<file path="src/rtl/pipeline_pkg.sv">
// Shared definitions for the pipeline front end: data widths, PC step,
// the NOP encoding and the fetch control state encoding.
package pipeline_pkg;

  localparam int INSTR_WIDTH = 32;
  localparam int ADDR_WIDTH  = 32;

  // Every instruction occupies one 32-bit word.
  localparam logic [31:0] PC_STEP = 32'd4;

  // All-zero word; the instruction buffer resets to this value.
  localparam logic [INSTR_WIDTH-1:0] NOP_INSTR = 32'h0;

  // IDLE  : one cycle after reset before fetching starts
  // FETCH : issuing requests and buffering responses
  // FLUSH : waiting for wrong-path responses to drain after a redirect
  typedef enum logic [1:0] {
    IDLE  = 2'd0,
    FETCH = 2'd1,
    FLUSH = 2'd2
  } fetch_state_e;

endpackage

</file>
<file path="src/rtl/fetch_fifo.sv">
// Instruction buffer between fetch and decode. Each entry holds {pc, instr}.
// The head entry is read combinationally so a word written in cycle t is
// visible at the output in cycle t+1. Push and pop in the same cycle are
// allowed when full (count holds) and when empty (write lands, pop ignored).
module fetch_fifo
  import pipeline_pkg::*;
#(
  parameter int WIDTH      = 64,
  parameter int FIFO_DEPTH = 2
) (
  input  logic                        clk,
  input  logic                        rst_n,
  input  logic                        push,
  input  logic [WIDTH-1:0]            din,
  input  logic                        pop,
  input  logic                        flush,
  output logic [WIDTH-1:0]            dout,
  output logic                        full,
  output logic                        empty,
  output logic [$clog2(FIFO_DEPTH):0] count
);

  localparam int PTR_W = $clog2(FIFO_DEPTH);
  localparam int CNT_W = PTR_W + 1;
  localparam logic [CNT_W-1:0] DEPTH_CNT = CNT_W'(FIFO_DEPTH);
  localparam logic [WIDTH-1:0] EMPTY_ENTRY = WIDTH'(NOP_INSTR);

  logic [PTR_W-1:0] wr_ptr_reg;
  logic [PTR_W-1:0] rd_ptr_reg;
  logic [CNT_W-1:0] count_reg;
  logic [WIDTH-1:0] entry_data [FIFO_DEPTH];
  logic             do_push;
  logic             do_pop;

  assign empty = (count_reg == '0);
  assign full  = (count_reg == DEPTH_CNT);
  assign count = count_reg;

  // A flush discards everything, so it suppresses both pointer moves.
  assign do_pop  = pop && !empty && !flush;
  assign do_push = push && !flush && (!full || do_pop);

  assign dout = entry_data[rd_ptr_reg];

  for (genvar gi = 0; gi < FIFO_DEPTH; gi++) begin : g_entry
    logic [WIDTH-1:0] data_reg;

    // Capture the incoming word when the write pointer selects this slot.
    always_ff @(posedge clk or negedge rst_n) begin
      if (!rst_n) begin
        data_reg <= EMPTY_ENTRY;
      end else if (do_push && (wr_ptr_reg == PTR_W'(gi))) begin
        data_reg <= din;
      end
    end

    assign entry_data[gi] = data_reg;
  end

  // Pointer and occupancy bookkeeping; the depth is a power of two so the
  // pointers wrap naturally.
  always_ff @(posedge clk or negedge rst_n) begin
    if (!rst_n) begin
      wr_ptr_reg <= '0;
      rd_ptr_reg <= '0;
      count_reg  <= '0;
    end else if (flush) begin
      wr_ptr_reg <= '0;
      rd_ptr_reg <= '0;
      count_reg  <= '0;
    end else begin
      if (do_push) begin
        wr_ptr_reg <= wr_ptr_reg + 1'b1;
      end
      if (do_pop) begin
        rd_ptr_reg <= rd_ptr_reg + 1'b1;
      end
      case ({do_push, do_pop})
        2'b10:   count_reg <= count_reg + 1'b1;
        2'b01:   count_reg <= count_reg - 1'b1;
        default: count_reg <= count_reg;
      endcase
    end
  end

  // The fetch credit scheme must never offer a word to a full buffer unless
  // the head leaves in the same cycle.
  overflow_a: assert property (@(posedge clk) disable iff (!rst_n)
    !(push && !flush && full && !pop));

endmodule

</file>
<file path="src/rtl/instruction_fetch.sv">
// Front stage of the pipeline. Owns the PC, issues in-order word requests
// to instruction memory, buffers returned words with their PC and hands them
// to decode. A redirect flushes the buffer, reloads the PC and marks every
// request still in flight as wrong-path so its response is dropped.
module instruction_fetch #(
  parameter int                    ADDR_WIDTH = pipeline_pkg::ADDR_WIDTH,
  parameter logic [ADDR_WIDTH-1:0] RESET_PC   = '0,
  parameter int                    FIFO_DEPTH = 2
) (
  input  logic                                clk,
  input  logic                                rst_n,
  output logic                                imem_req,
  output logic [ADDR_WIDTH-1:0]               imem_addr,
  input  logic                                imem_gnt,
  input  logic                                imem_rvalid,
  input  logic [pipeline_pkg::INSTR_WIDTH-1:0] imem_rdata,
  output logic [pipeline_pkg::INSTR_WIDTH-1:0] instruction,
  output logic [ADDR_WIDTH-1:0]               instr_pc,
  output logic                                instr_valid,
  input  logic                                stall,
  input  logic                                redirect,
  input  logic [ADDR_WIDTH-1:0]               redirect_pc
);

  import pipeline_pkg::*;

  localparam int PTR_W  = $clog2(FIFO_DEPTH);
  localparam int CNT_W  = PTR_W + 1;
  localparam int FIFO_W = ADDR_WIDTH + INSTR_WIDTH;
  localparam logic [ADDR_WIDTH-1:0] STEP       = ADDR_WIDTH'(PC_STEP);
  localparam logic [ADDR_WIDTH-1:0] ALIGN_MASK = ~ADDR_WIDTH'(3);
  localparam logic [CNT_W:0]        CREDIT_MAX = (CNT_W+1)'(FIFO_DEPTH);

  fetch_state_e          state_reg;
  logic [ADDR_WIDTH-1:0] pc_reg;
  logic [ADDR_WIDTH-1:0] resp_pc_reg;
  logic [CNT_W-1:0]      outstanding_reg;
  logic [CNT_W-1:0]      outstanding_next;
  logic [CNT_W-1:0]      discard_cnt_reg;
  logic [CNT_W-1:0]      discard_cnt_next;

  logic                  credit_ok;
  logic                  req_granted;
  logic                  resp_discard;
  logic                  fifo_push;
  logic                  fifo_pop;
  logic                  fifo_full;
  logic                  fifo_empty;
  logic [CNT_W-1:0]      fifo_count;
  logic [FIFO_W-1:0]     fifo_din;
  logic [FIFO_W-1:0]     fifo_dout;
  logic [ADDR_WIDTH-1:0] redirect_target;

  // Low address bits of a redirect target are ignored.
  assign redirect_target = redirect_pc & ALIGN_MASK;

  // A request is only offered when a buffer slot is reserved for its response:
  // words in flight plus words buffered must stay below the depth.
  assign credit_ok   = ({1'b0, outstanding_reg} + {1'b0, fifo_count}) < CREDIT_MAX;
  assign imem_req    = (state_reg == FETCH) && !redirect && credit_ok;
  assign imem_addr   = pc_reg;
  assign req_granted = imem_req && imem_gnt;

  // Responses owed to requests issued before a redirect are wrong-path.
  assign resp_discard = (discard_cnt_reg != '0);
  assign fifo_push    = imem_rvalid && !redirect && !resp_discard;
  assign fifo_pop     = !fifo_empty && !stall && !redirect;
  assign fifo_din     = {resp_pc_reg, imem_rdata};

  assign instr_valid = !fifo_empty;
  assign instruction = fifo_dout[INSTR_WIDTH-1:0];
  assign instr_pc    = fifo_dout[FIFO_W-1:INSTR_WIDTH];

  // Granted-but-unanswered requests; every response retires one regardless of
  // whether it is kept or dropped.
  assign outstanding_next = outstanding_reg + CNT_W'(req_granted) - CNT_W'(imem_rvalid);

  // On a redirect every request still unanswered after this cycle becomes
  // wrong-path; otherwise each dropped response retires one of them.
  always_comb begin
    discard_cnt_next = discard_cnt_reg;
    if (redirect) begin
      discard_cnt_next = outstanding_next;
    end else if (imem_rvalid && resp_discard) begin
      discard_cnt_next = discard_cnt_reg - 1'b1;
    end
  end

  // Fetch control: leave IDLE after reset, sit in FLUSH while wrong-path
  // responses are still owed, fetch otherwise.
  always_ff @(posedge clk or negedge rst_n) begin
    if (!rst_n) begin
      state_reg <= IDLE;
    end else if (redirect) begin
      state_reg <= (discard_cnt_next != '0) ? FLUSH : FETCH;
    end else begin
      case (state_reg)
        IDLE:    state_reg <= FETCH;
        FETCH:   state_reg <= FETCH;
        FLUSH:   state_reg <= (discard_cnt_next == '0) ? FETCH : FLUSH;
        default: state_reg <= IDLE;
      endcase
    end
  end

  // Request PC advances on grant; response PC advances on each kept word.
  // Both snap to the redirect target, which overrides everything else.
  always_ff @(posedge clk or negedge rst_n) begin
    if (!rst_n) begin
      pc_reg      <= RESET_PC;
      resp_pc_reg <= RESET_PC;
    end else if (redirect) begin
      pc_reg      <= redirect_target;
      resp_pc_reg <= redirect_target;
    end else begin
      if (req_granted) begin
        pc_reg <= pc_reg + STEP;
      end
      if (fifo_push) begin
        resp_pc_reg <= resp_pc_reg + STEP;
      end
    end
  end

  // In-flight and wrong-path counters.
  always_ff @(posedge clk or negedge rst_n) begin
    if (!rst_n) begin
      outstanding_reg <= '0;
      discard_cnt_reg <= '0;
    end else begin
      outstanding_reg <= outstanding_next;
      discard_cnt_reg <= discard_cnt_next;
    end
  end

  fetch_fifo #(
    .WIDTH      (FIFO_W),
    .FIFO_DEPTH (FIFO_DEPTH)
  ) u_fifo (
    .clk   (clk),
    .rst_n (rst_n),
    .push  (fifo_push),
    .din   (fifo_din),
    .pop   (fifo_pop),
    .flush (redirect),
    .dout  (fifo_dout),
    .full  (fifo_full),
    .empty (fifo_empty),
    .count (fifo_count)
  );

  // Memory must never answer more requests than were granted.
  no_orphan_resp_a: assert property (@(posedge clk) disable iff (!rst_n)
    !(imem_rvalid && (outstanding_reg == '0)));

  // A pending request keeps its address until granted or redirected.
  req_stable_a: assert property (@(posedge clk) disable iff (!rst_n)
    (imem_req && !imem_gnt) |=> (redirect || (imem_req && $stable(imem_addr))));

  // The credit rule reserves a slot for every response that will be kept.
  no_full_push_a: assert property (@(posedge clk) disable iff (!rst_n)
    !(fifo_push && fifo_full && !fifo_pop));

endmodule

</file>
<file path="config.mk">
export PLATFORM = asap7
export DESIGN_NAME = instruction_fetch
export DESIGN_NICKNAME = d
export VERILOG_FILES = /design/src/rtl/pipeline_pkg.sv /design/src/rtl/fetch_fifo.sv /design/src/rtl/instruction_fetch.sv
export SDC_FILE = /design/constraint.sdc
export NUM_CORES = 1
export LEC_CHECK = 0
export BUFFER_PORTS_ARGS = -buffer_cell BUFx2_ASAP7_75t_R
export CAP_MARGIN = 20
export CORE_ASPECT_RATIO = 0.6
export CORE_MARGIN = 1
export CORE_UTILIZATION = 45
export CORNER = BC
export CTS_CLUSTER_DIAMETER = 15
export DETAILED_ROUTE_END_ITERATION = 6
export PLACE_DENSITY = 0.69
export SYNTH_ARGS = -nofsm -noshare
export SYNTH_HDL_FRONTEND = slang
export SYNTH_HIERARCHICAL = 1
export SYNTH_MINIMUM_KEEP_SIZE = 0
export SYNTH_SLANG_ARGS = --single-unit
</file>
<file path="constraint.sdc">
# times in ps, capacitances in fF
create_clock -name clk -period 290 [get_ports clk]
set_input_delay 29 -clock clk [delete_from_list [all_inputs] [get_ports clk]]
set_output_delay 29 -clock clk [all_outputs]
set_load 5 [all_outputs]
</file>
Yosys cells after proc, flatten, opt, wreduce, memory -nomap -nowiden
Index checks and enable logic that the tools add are counted.
{ "word_totals": {"register_bits": 202, "out_inout_bits": 98, "wordCells": 79} }
{ "op_classes": {"addsub": 10, "order_cmp": 2, "n_eq_ne": 5, "mux": 19, "n_bitwise": 2, "n_reduce_logical": 31} }
{ "ops": {"columns": ["cell", "count"], "rows": [
  ["$mux W64", 3],
  ["$mux W32", 4],
  ["$add A32 B3 Y32 const B", 2],
  ["$logic_and A1 B1 Y1", 14],
  ["$mux W2", 6],
  ["$reduce_bool A2 Y1", 6],
  ["$pmux W2 S2", 2],
  ["$eq A2 B2 Y1 const B", 3],
  ["$logic_not A2 Y1", 3],
  ["$logic_not A1 Y1", 5],
  ["$eq A2 B1 Y1 const B", 2],
  ["$mux W1", 4],
  ["$sub A2 B1 Y2 const B", 2],
  ["$add A2 B2 Y3", 1],
  ["$lt A3 B2 Y1 const B", 1],
  ["$reduce_bool A3 Y1", 1],
  ["$add A1 B1 Y1 const B", 2],
  ["$add A2 B1 Y2", 1],
  ["$add A2 B1 Y2 const B", 1],
  ["$ge A2 B2 Y1 const B", 1],
  ["$not A1 Y2", 1],
  ["$reduce_or A2 Y1", 1],
  ["$sub A2 B1 Y2", 1],
  ["$logic_or A1 B1 Y1", 1],
  ["$not A1 Y1", 1]
]} }

Logic depth before layout (Yosys ltp)
Gate-level depths: netlist of run 1.
{ "depth": {"word_depth": 11, "depth_mapped": 9} }

By module
The synthesis of run 1 kept the hierarchy.
{ "modules_own_cells": {"columns": ["module", "instances", "cells_per_inst", "area_each_um2"], "rows": [
  ["fetch_fifo", 1, 663, 103.868],
  ["instruction_fetch", 1, 471, 62.534]
]} }

Least setup slack after synthesis of run 1
No wires, ideal clock.
{ "synth_timing": {"path_type": "flip-flop to flip-flop", "start": "reg discard_cnt_reg[1]", "end": "reg u_fifo.g_entry[0].data_reg[48]", "setup_ps": 14.7, "arrival_ps": 220.2, "required_time_ps": 275.3, "slack_ps": 55.2, "stages_incl_launch_ff": 9, "n_path_buf": 3, "path_cell_list": "DFFASRHQNx1 -> NAND3x1 -> BUFx2 -> NOR2x1 -> OA31x2 -> BUFx12f -> BUFx12f -> AOI21x1 -> AO21x2"} }
{ "synth_between": {"elab_chain_cells": 6} }
{ "synth_rtl": {"columns": ["item", "line_no", "text"], "rows": [
  ["start: declaration", "instruction_fetch.sv:39", "logic [CNT_W-1:0] discard_cnt_reg;"],
  ["start signal: assignment", "instruction_fetch.sv:132", "discard_cnt_reg <= discard_cnt_next;"],
  ["$reduce_bool A2 Y1", "instruction_fetch.sv:65", "assign resp_discard = (discard_cnt_reg != '0);"],
  ["$logic_not A1 Y1", "instruction_fetch.sv:66", "assign fifo_push = imem_rvalid && !redirect && !resp_discard;"],
  ["$logic_and A1 B1 Y1", "instruction_fetch.sv:66", null],
  ["named net fifo_push", "instruction_fetch.sv:45", "logic fifo_push;"],
  ["$logic_and A1 B1 Y1 (2 in a row)", "fetch_fifo.sv:41", "assign do_push = push && !flush && (!full || do_pop);"],
  ["$logic_and A1 B1 Y1", "fetch_fifo.sv:52", "end else if (do_push && (wr_ptr_reg == PTR_W'(gi))) begin"],
  ["end signal: assignment", "fetch_fifo.sv:53", "data_reg <= din;"],
  ["end: declaration", "fetch_fifo.sv:46", "logic [WIDTH-1:0] data_reg;"]
]} }
The timed path passes the listed nets, and every way through them passes these cells.
A chain may end at the register's enable or synchronous reset.

Worst setup path after layout of run 1
{ "layout_timing": {"start": "reg u_fifo.rd_ptr_reg", "end": "out instr_pc[26]"} }
{ "layout_between": {"elab_chain_cells": 4} }
{ "layout_rtl": {"columns": ["item", "line_no", "text"], "rows": [
  ["start: declaration", "fetch_fifo.sv:29", "logic [PTR_W-1:0] rd_ptr_reg;"],
  ["start signal: assignment", "fetch_fifo.sv:76", "rd_ptr_reg <= rd_ptr_reg + 1'b1;"],
  ["$not A1 Y2 (not written as such)", "fetch_fifo.sv:43", "assign dout = entry_data[rd_ptr_reg];"],
  ["$mux W64 (not written as such) (3 in a row)", "fetch_fifo.sv:43", null],
  ["end: declaration", "instruction_fetch.sv:18", "output logic [ADDR_WIDTH-1:0] instr_pc,"]
]} }
Every way passes these cells. The select of a mux whose other input is x is not followed.

==> results of run 1 <==
layout make-up:
class	count	share of cell area, %
clock buffer	24	3.28
tap	108	1.59
multi-input combinational	708	37.7
timing repair buffer	298	11.6
inverter	143	3.17
sequential	198	37.8
tie	204	4.49
clock inverter	8	0.360
stage by stage:
step | area (um^2) | worst slack (ps) | power (W) | util, % | hold slack, ps
2_1_floorplan | 175 | 55.2 | 0.00360 | - | 12.1
3_3_place_gp | 183 | 39.5 | 0.00394 | 50.6 | 42.0
3_5_place_dp | 183 | 38.2 | 0.00397 | 50.6 | 42.3
4_1_cts | 198 | 30.1 | 0.00509 | 54.8 | 0.0277
5_1_grt | 199 | 1.60 | 0.00524 | 54.9 | 0.333
6_report | 199 | 6.56 | 0.00508 | 54.9 | 3.54
path summary, 6_finish.rpt:
| path | to | slack (ps) | cells past startpoint |
|---|---|---|---|
| worst max-delay path | instr_pc[26] | 7 | 4 |
| worst min-delay path | u_fifo/g_entry[1].data_reg[0]$_DFFE_PN0P_ | 4 | 4 |
| worst max register to register | u_fifo/g_entry[0].data_reg[58]$_DFFE_PN0P_ | 21 | 6 |
| worst min register to register | imem_addr[30]$_DFFE_PN0P_ | 46 | 1 |
| max in group asynchronous | u_fifo/g_entry[1].data_reg[57]$_DFFE_PN0P_ | 188 | 3 |
| min in group asynchronous | u_fifo/g_entry[0].data_reg[41]$_DFFE_PN0P_ | 4 | 2 |
layer usage:
layer / GRT usage, % / part of all wire, % / vias up
M1: - / - / 4501
M2: 23.4 / 39 / 6892
M3: 19.9 / 49 / 719
M4: 2.20 / 7.8 / 151
M5: 2.46 / 3.4 / 0
M6: 0 / 0 / 0
M7: 0 / 0 / -
critical path, cell delays in order, from the launching register on:
cell	delay (ps)
DFFASRHQNx1	51
BUFx24	29
NAND2x1	30
OA21x2	19
BUFx2	20
power breakdown:
group,internal [W],total [W],switching (W)
clock network,0.000652,0.00109,0.000440
logic,0.00104,0.00206,0.00102
registers,0.00156,0.00193,0.000371
total,0.00325,0.00508,0.00183
what timing repair did:
action	CTS	global route
hold buffers	110	0
hold endpoints to repair	148	0
setup buffers	0	0
endpoints found under the setup margin	0	20
resized for setup	0	8
==> run_results.csv, run 1 <==
group,metric,value,unit
run_status,status,"completed",
clocking,cts.clk_slew.worst_paths,15,ps
layout,syn2layout_area_growth,19.4,%
timing,setup_violations,0,
layout,nNetsFinal,1640,
layout,fill_cells,1874,
drt,drt_iter0_drc,260,
clocking,htree_num_levels,4,
layout,layout-drive-gt1-share,39.3,%
timing,rsz0062_at_grt,"false",
drt,m2_length,1.45,mm
global_routing,grt_pass1_vias,11400,
global_routing,grt_pass1_wl,5.77,mm
drt,m3RoutedLength,1.81,mm
drt,viasPerCell,7.25,
layout,seq_area,75.1,um^2
timing,fmax,3530,MHz
clocking,cts_tree,"done",
logic_synthesis,synth_area,166,um^2
logic_synthesis,syn_area_per_cell,0.147,um^2
drt,num_vias,12300,
layout,n_antenna_cell,0,
drt,wl,3.66,mm
layout,mostFrequentLayoutCell,"BUFx2",
critical_path,worst-setup-path-type,"flop to output pin",
floorplanning,die_area,453,um^2
worst_hold_path,hp-start,"imem_rdata[0]",
critical_path,cp-end-kind,"output pin",
logic_synthesis,yosys_warnings,33,
place,dpl.hpwl,2.42,mm
critical_path,timing.rr.start,"u_fifo/count[0]$_DFFE_PN0P_",
timing,period_needed,283,ps
pwr,power_leakage,99.8,nW
global_routing,gr-usage-all-layers,9.81,%
clocking,numCtsBuffers,17,
floorplanning,boundaryPins,168,
timing,setup_tns,0,ps
layout,fin_cells,1691,
timing,clock_skew,6.09,ps
critical_path,worstPathRequired,261,ps
drt,drtPass1Iterations,3,
clocking,cts-root-buf,"BUFx8",
floorplanning,num_rows,54,
logic_synthesis,netlist_instances,1133,
layout,layout_common_cells,"BUFx2, DFFASRHQNx1, TIEHIx1",
critical_path,startpoint,"u_fifo/rd_ptr_reg$_DFFE_PN0P_",
clocking,clock_path_buffers,2,
global_routing,grt_max_degree,89,
timing,hold_viol,0,
drt,wl_m4,287,um
drt,wl_per_cell,2.17,um
place,place.gp.congestion,0.566,
timing,relSlewSlack,34.9,%
drt,antenna_left,0,
floorplanning,die_height,16.9,um
critical_path,start_kind,"flop",
timing,fin_crit_sh,97.7,%
global_routing,grt_overflow,0,
worst_hold_path,hp-class,"input pin to flop",
pwr,p_per_area,25600,nW/um^2
layout,multiInputGateArea,74.9,um^2
critical_path,path_max_fanout,88,
floorplanning,core-area,361,um^2
clocking,clock_latency,61,ps
floorplanning,fp.dieW,26.8,um
timing,tightest_slew,208,ps
place,place.port_buffers,163,
layout,largest_reg_flops,128,
flow_run,cap_violations,0,
floorplanning,start_util,46.0,%
pwr,ir_drop,0.00716,V
timing,slew_viol_final,0,
clocking,clock_sinks,198,
drt,drc,0,
place,place_inst,1549,
critical_path,arrival,254,ps
(Power assumes the default switching activity.)
==> inputs of run 2 (changes only) <==
--- a/config.mk
+++ b/config.mk
@@ -7,13 +7,15 @@
 export LEC_CHECK = 0
 export BUFFER_PORTS_ARGS = -buffer_cell BUFx2_ASAP7_75t_R
 export CAP_MARGIN = 20
+export CELL_PAD_IN_SITES_DETAIL_PLACEMENT = 0
+export CELL_PAD_IN_SITES_GLOBAL_PLACEMENT = 2
 export CORE_ASPECT_RATIO = 0.6
 export CORE_MARGIN = 1
-export CORE_UTILIZATION = 45
+export CORE_UTILIZATION = 40
 export CORNER = BC
 export CTS_CLUSTER_DIAMETER = 15
 export DETAILED_ROUTE_END_ITERATION = 6
-export PLACE_DENSITY = 0.69
+export PLACE_DENSITY = 0.85
 export SYNTH_ARGS = -nofsm -noshare
 export SYNTH_HDL_FRONTEND = slang
 export SYNTH_HIERARCHICAL = 1
==> run_results.csv, run 2 (synthesis results as in run 1) <==
group,metric,value,unit
layout,syn2layout_area_growth,20.0,%
place,dpl_cell_area,185,um^2
critical_path,start_kind,"flop",
timing,clock_skew,6.54,ps
floorplanning,num_rows,58,
floorplanning,fp.dieW,28.3,um
clocking,numCtsBuffers,17,
place,place.port_buffers,163,
pwr,swShare,36.3,%
clocking,cts.clk_slew.worst_paths,12,ps
pwr,p_int,0.00318,W
drt,antenna_left,0,
floorplanning,boundaryPins,168,
timing,hold_viol,2,
drt,num_vias,12300,
run_status,violations,"hold timing",
run_status,status,"complete, but fails checks",
layout,mostFrequentLayoutCell,"BUFx2",
drt,drt_iter0_drc,254,
timing,fin_crit_sh,94.4,%
floorplanning,die_area,504,um^2
critical_path,cp-end-kind,"output pin",
critical_path,worst-setup-path-type,"flop to output pin",
layout,n_antenna_cell,0,
timing,hold_slack,-1.22,ps
drt,drtPass1Iterations,3,
clocking,clock_latency,63,ps
global_routing,gr-usage-all-layers,9.10,%
worst_hold_path,hp-class,"input pin to async pin",
clocking,cts_setup_buffers,0,
global_routing,grt_pass1_vias,11300,
floorplanning,die_height,17.8,um
drt,viasPerCell,7.10,
pwr,power_leakage,99.3,nW
clocking,cts-root-buf,"BUFx8",
pwr,clkPwrFrac,20.4,%
place,dpl.hpwl,2.61,mm
clocking,clock_sinks,198,
pwr,pwr-share-comb,41.2,%
pwr,ir_drop,0.00879,V
timing,relSlewSlack,17.1,%
clocking,cts-resized-gates,0,
critical_path,worstPathRequired,261,ps
pwr,p_per_area,25000,nW/um^2
floorplanning,core-area,412,um^2
timing,setup_tns,0,ps
timing,period_needed,274,ps
layout,layout_common_cells,"BUFx2, DFFASRHQNx1, TIEHIx1",
place,place.gp.congestion,0.556,
critical_path,arrival,245,ps
layout,layout-drive-gt1-share,39.0,%
pwr,power_switching,0.00181,W
critical_path,r2r_slack,28,ps
clocking,clock_path_buffers,2,
timing,fmax,3650,MHz
global_routing,grt_max_degree,69,
layout,final_cell_area,200,um^2
clocking,htree_num_levels,4,
place,place_inst,1597,
flow_run,cap_violations,0,
floorplanning,start_util,40.4,%
timing,rsz0062_at_grt,"false",
layout,nNetsFinal,1648,
global_routing,grt_pass1_wl,5.91,mm
drt,wl,3.79,mm
pwr,p_seq_share,38.4,%
drt,drc,0,
timing,tightest_slew,265,ps
drt,wl_per_cell,2.19,um
layout,largest_reg_flops,128,
timing,setup_violations,0,
critical_path,path_max_fanout,36,
clocking,cts_tree,"done",
pwr,p_total,0.00499,W
global_routing,grt_overflow,0,
layout,fin_cells,1734,
timing,slew_viol_final,0,
[run 2: timing repair]
| action | 4_1_cts | 5_1_grt |
|---|---|---|
| setup endpoints to repair | 0 | 0 |
| hold endpoints to repair | 142 | 2 |
| hold buffers | 106 | 2 |
[run 2: routing by layer]
layer	wire length (um)	share of wire, %	vias up	track usage, %
M1	-	-	4513	-
M3	1800	48	702	17.5
M2	1570	41	6943	22.8
M6	0	0	0	0
M7	0	0	-	0
M4	299	7.9	147	2.20
M5	116	3.1	0	2.18
[run 2: metrics by stage]
stage	utilization, %	setup slack (ps)
2_1_floorplan	-	55.2
3_3_place_gp	44.9	37.7
3_5_place_dp	44.9	35.6
4_1_cts	48.4	22.1
5_1_grt	48.5	6.70
6_report	48.5	16.4
[run 2: area by class of cell]
| type | instances | area, um^2 |
|---|---|---|
| tap | 146 | 4.26 |
| clock buffer | 20 | 5.69 |
| tie | 204 | 8.92 |
| multi-input combinational | 708 | 74.5 |
| fill | 2272 | 212 |
| inverter | 143 | 6.30 |
| sequential | 198 | 75.1 |
| timing repair buffer | 306 | 23.7 |
| clock inverter | 9 | 1.28 |
[run 2: power groups by stage]
stage	logic [W]	clock network, W	registers (W)
4_1_cts	0.00207	0.00104	0.00192
3_3_place_gp	0.00203	0	0.00194
5_1_grt	0.00215	0.00106	0.00195
6_report	0.00206	0.00102	0.00192
2_1_floorplan	0.00170	0	0.00190
3_5_place_dp	0.00204	0	0.00194
[run 2: path summary, 6_finish.rpt]
| kind | cells past startpoint | endpoint | start |
|---|---|---|---|
| min | 2 | u_fifo/g_entry[0].data_reg[55]$_DFFE_PN0P_ | rst_n |
| max reg2reg | 6 | u_fifo/g_entry[0].data_reg[6]$_DFFE_PN0P_ | u_fifo/count[1]$_DFFE_PN0P_ |
| max | 4 | instruction[6] | u_fifo/rd_ptr_reg$_DFFE_PN0P_ |
| min in group clk | 4 | resp_pc_reg[15]$_DFFE_PN0P_ | redirect_pc[15] |
| max in group asynchronous | 3 | resp_pc_reg[9]$_DFFE_PN0P_ | rst_n |
| min reg2reg | 1 | imem_addr[30]$_DFFE_PN0P_ | imem_addr[30]$_DFFE_PN0P_ |
[run 2: critical path, stage by stage (launching register included)]
cell and delay [ps]:
DFFASRHQNx1 61, BUFx3 37, NAND2x1 24, OA21x2 18, BUFx2 19
==> inputs of run 3 (changes only) <==
--- a/config.mk
+++ b/config.mk
@@ -11,11 +11,12 @@
 export CELL_PAD_IN_SITES_GLOBAL_PLACEMENT = 2
 export CORE_ASPECT_RATIO = 0.6
 export CORE_MARGIN = 1
-export CORE_UTILIZATION = 40
+export CORE_UTILIZATION = 41
 export CORNER = BC
+export CTS_BUF_LIST = BUFx8_ASAP7_75t_R
 export CTS_CLUSTER_DIAMETER = 15
 export DETAILED_ROUTE_END_ITERATION = 6
-export PLACE_DENSITY = 0.85
+export PLACE_DENSITY_LB_ADDON = 0.1
 export SYNTH_ARGS = -nofsm -noshare
 export SYNTH_HDL_FRONTEND = slang
 export SYNTH_HIERARCHICAL = 1
==> run_results.csv, run 3 (synthesis results as in run 1) <==
group,metric,value,unit
timing,fmax,3740,MHz
timing,hold_viol,0,
critical_path,worst-setup-path-type,"flop to flop",
clocking,cts_tree,"done",
clocking,clock_sinks,198,
place,place.gp.congestion,0.541,
timing,rsz0062_at_grt,"false",
critical_path,ff2ff_path_depth,6,
layout,final_cell_area,195,um^2
timing,clock_skew,5.74,ps
pwr,ir_drop,0.00650,V
critical_path,r2r_slack,23,ps
run_status,status,"completed",
drt,wl,3.83,mm
drt,num_vias,12000,
drt,drt_iter0_drc,274,
floorplanning,boundaryPins,168,
critical_path,cp-end-kind,"flop",
clocking,clock_path_buffers,2,
global_routing,grt_max_degree,65,
critical_path,arrival,303,ps
clocking,htree_num_levels,4,
layout,syn2layout_area_growth,17.0,%
floorplanning,num_rows,57,
critical_path,path_max_fanout,52,
global_routing,grt_pass1_vias,11000,
place,dpl_cell_area,184,um^2
drt,viasPerCell,7.10,
floorplanning,start_util,41.6,%
place,pre_cts_ws,35.5,ps
timing,setup_tns,0,ps
drt,antenna_left,0,
worst_hold_path,hp-class,"input pin to async pin",
global_routing,gr-usage-all-layers,9.40,%
clocking,clock_latency,53,ps
timing,fin_crit_sh,92.1,%
global_routing,grt_pass1_wl,5.90,mm
layout,mostFrequentLayoutCell,"BUFx2",
pwr,p_per_area,24000,nW/um^2
critical_path,r2r-end,"u_fifo/g_entry[0].data_reg[55]$_DFFE_PN0P_",
floorplanning,die_height,17.6,um
floorplanning,fp.dieW,28.0,um
floorplanning,die_area,493,um^2
pwr,power_leakage,94.9,nW
place,dpl.hpwl,2.58,mm
timing,period_needed,267,ps
floorplanning,core-area,400,um^2
layout,largest_reg_flops,128,
drt,drc,0,
critical_path,worstPathRequired,326,ps
clocking,numCtsBuffers,17,
place,place.port_buffers,163,
layout,nNetsFinal,1608,
timing,setup_ws,22.9,ps
drt,wl_per_cell,2.26,um
flow_run,cap_violations,0,
timing,slew_viol_final,0,
critical_path,timing.rr.start,"discard_cnt_reg[1]$_DFF_PN0_",
timing,hold_slack,0.639,ps
critical_path,start_kind,"flop",
clocking,cts.clk_slew.worst_paths,17,ps
pwr,p_total,0.00467,W
global_routing,grt_overflow,0,
layout,layout_common_cells,"BUFx2, DFFASRHQNx1, TIEHIx1",
drt,drtPass1Iterations,4,
timing,tightest_slew,236,ps
clocking,cts-root-buf,"BUFx8",
layout,n_antenna_cell,0,
layout,layout-drive-gt1-share,37.5,%
timing,setup_violations,0,
timing,relSlewSlack,26.1,%
layout,fill_cells,2217,
clocking,cts_setup_buffers,0,
## run 3: cell count changes in the layout (fill, tap and decap cells not counted), moves of 4 or more
cell,before,now
BUFx16f,16,0
BUFx2,272,236
BUFx3,26,16
BUFx6f,8,12
BUFx8,1,18
## run 3: worst max-delay path by stage
stage / from / to / cells past startpoint
after global placement: u_fifo/count[1]$_DFFE_PN0P_ / u_fifo/g_entry[0].data_reg[5]$_DFFE_PN0P_ / 6
after floorplan: discard_cnt_reg[1]$_DFF_PN0_ / u_fifo/g_entry[0].data_reg[48]$_DFFE_PN0P_ / 8
after global routing: u_fifo/count[0]$_DFFE_PN0P_ / u_fifo/g_entry[0].data_reg[55]$_DFFE_PN0P_ / 6
after CTS: u_fifo/count[0]$_DFFE_PN0P_ / u_fifo/g_entry[0].data_reg[3]$_DFFE_PN0P_ / 6
final: discard_cnt_reg[1]$_DFF_PN0_ / u_fifo/g_entry[0].data_reg[55]$_DFFE_PN0P_ / 6
after detailed placement: u_fifo/count[1]$_DFFE_PN0P_ / u_fifo/g_entry[0].data_reg[10]$_DFFE_PN0P_ / 6
## run 3: layer usage
metal | global-route usage [%] | up-vias | wire length [um]
M1 | - | 4437 | -
M2 | 23.8 | 6860 | 1670
M3 | 17.9 | 584 | 1770
M4 | 2.17 | 146 | 247
M5 | 2.24 | 0 | 141
M6 | 0 | 0 | 0
M7 | 0 | - | 0
## run 3: stage by stage
step / std cells / utilization (%)
3_5_place_dp: 1588 / 46.1
5_1_grt: 1694 / 48.7
4_1_cts: 1694 / 48.7
6_report: 1694 / 48.7
2_1_floorplan: 1334 / -
3_3_place_gp: 1588 / 46.1
## run 3: repair_timing
action                     in CTS  in global routing
resized for setup               0                  0
hold endpoints to repair      113                  0
setup endpoints to repair       0                  0
hold buffers                   74                  0
## run 3: worst max-delay path: stages, from the launching register on
cell and delay [ps]:
DFFASRHQNx1 52, NAND3x1 23, NOR2x1 29, OA31x2 37, BUFx6f 23, AOI21x1 22
AO21x2 16
## run 3: final cells by class
| class | instances | area, um^2 | share of cell area [%] |
|---|---|---|---|
| sequential | 198 | 75.1 | 38.6 |
| multi-input combinational | 708 | 74.5 | 38.3 |
| timing repair buffer | 266 | 20.9 | 10.7 |
| tie | 204 | 8.92 | 4.59 |
| inverter | 143 | 6.30 | 3.24 |
| tap | 143 | 4.17 | 2.14 |
| clock buffer | 18 | 3.15 | 1.62 |
| clock inverter | 14 | 1.62 | 0.832 |
## run 3: report_power, final
| group | switching [W] | internal (W) | total, W |
|---|---|---|---|
| registers | 0.000356 | 0.00155 | 0.00191 |
| logic | 0.00101 | 0.00103 | 0.00204 |
| clock network | 0.000402 | 0.000310 | 0.000713 |
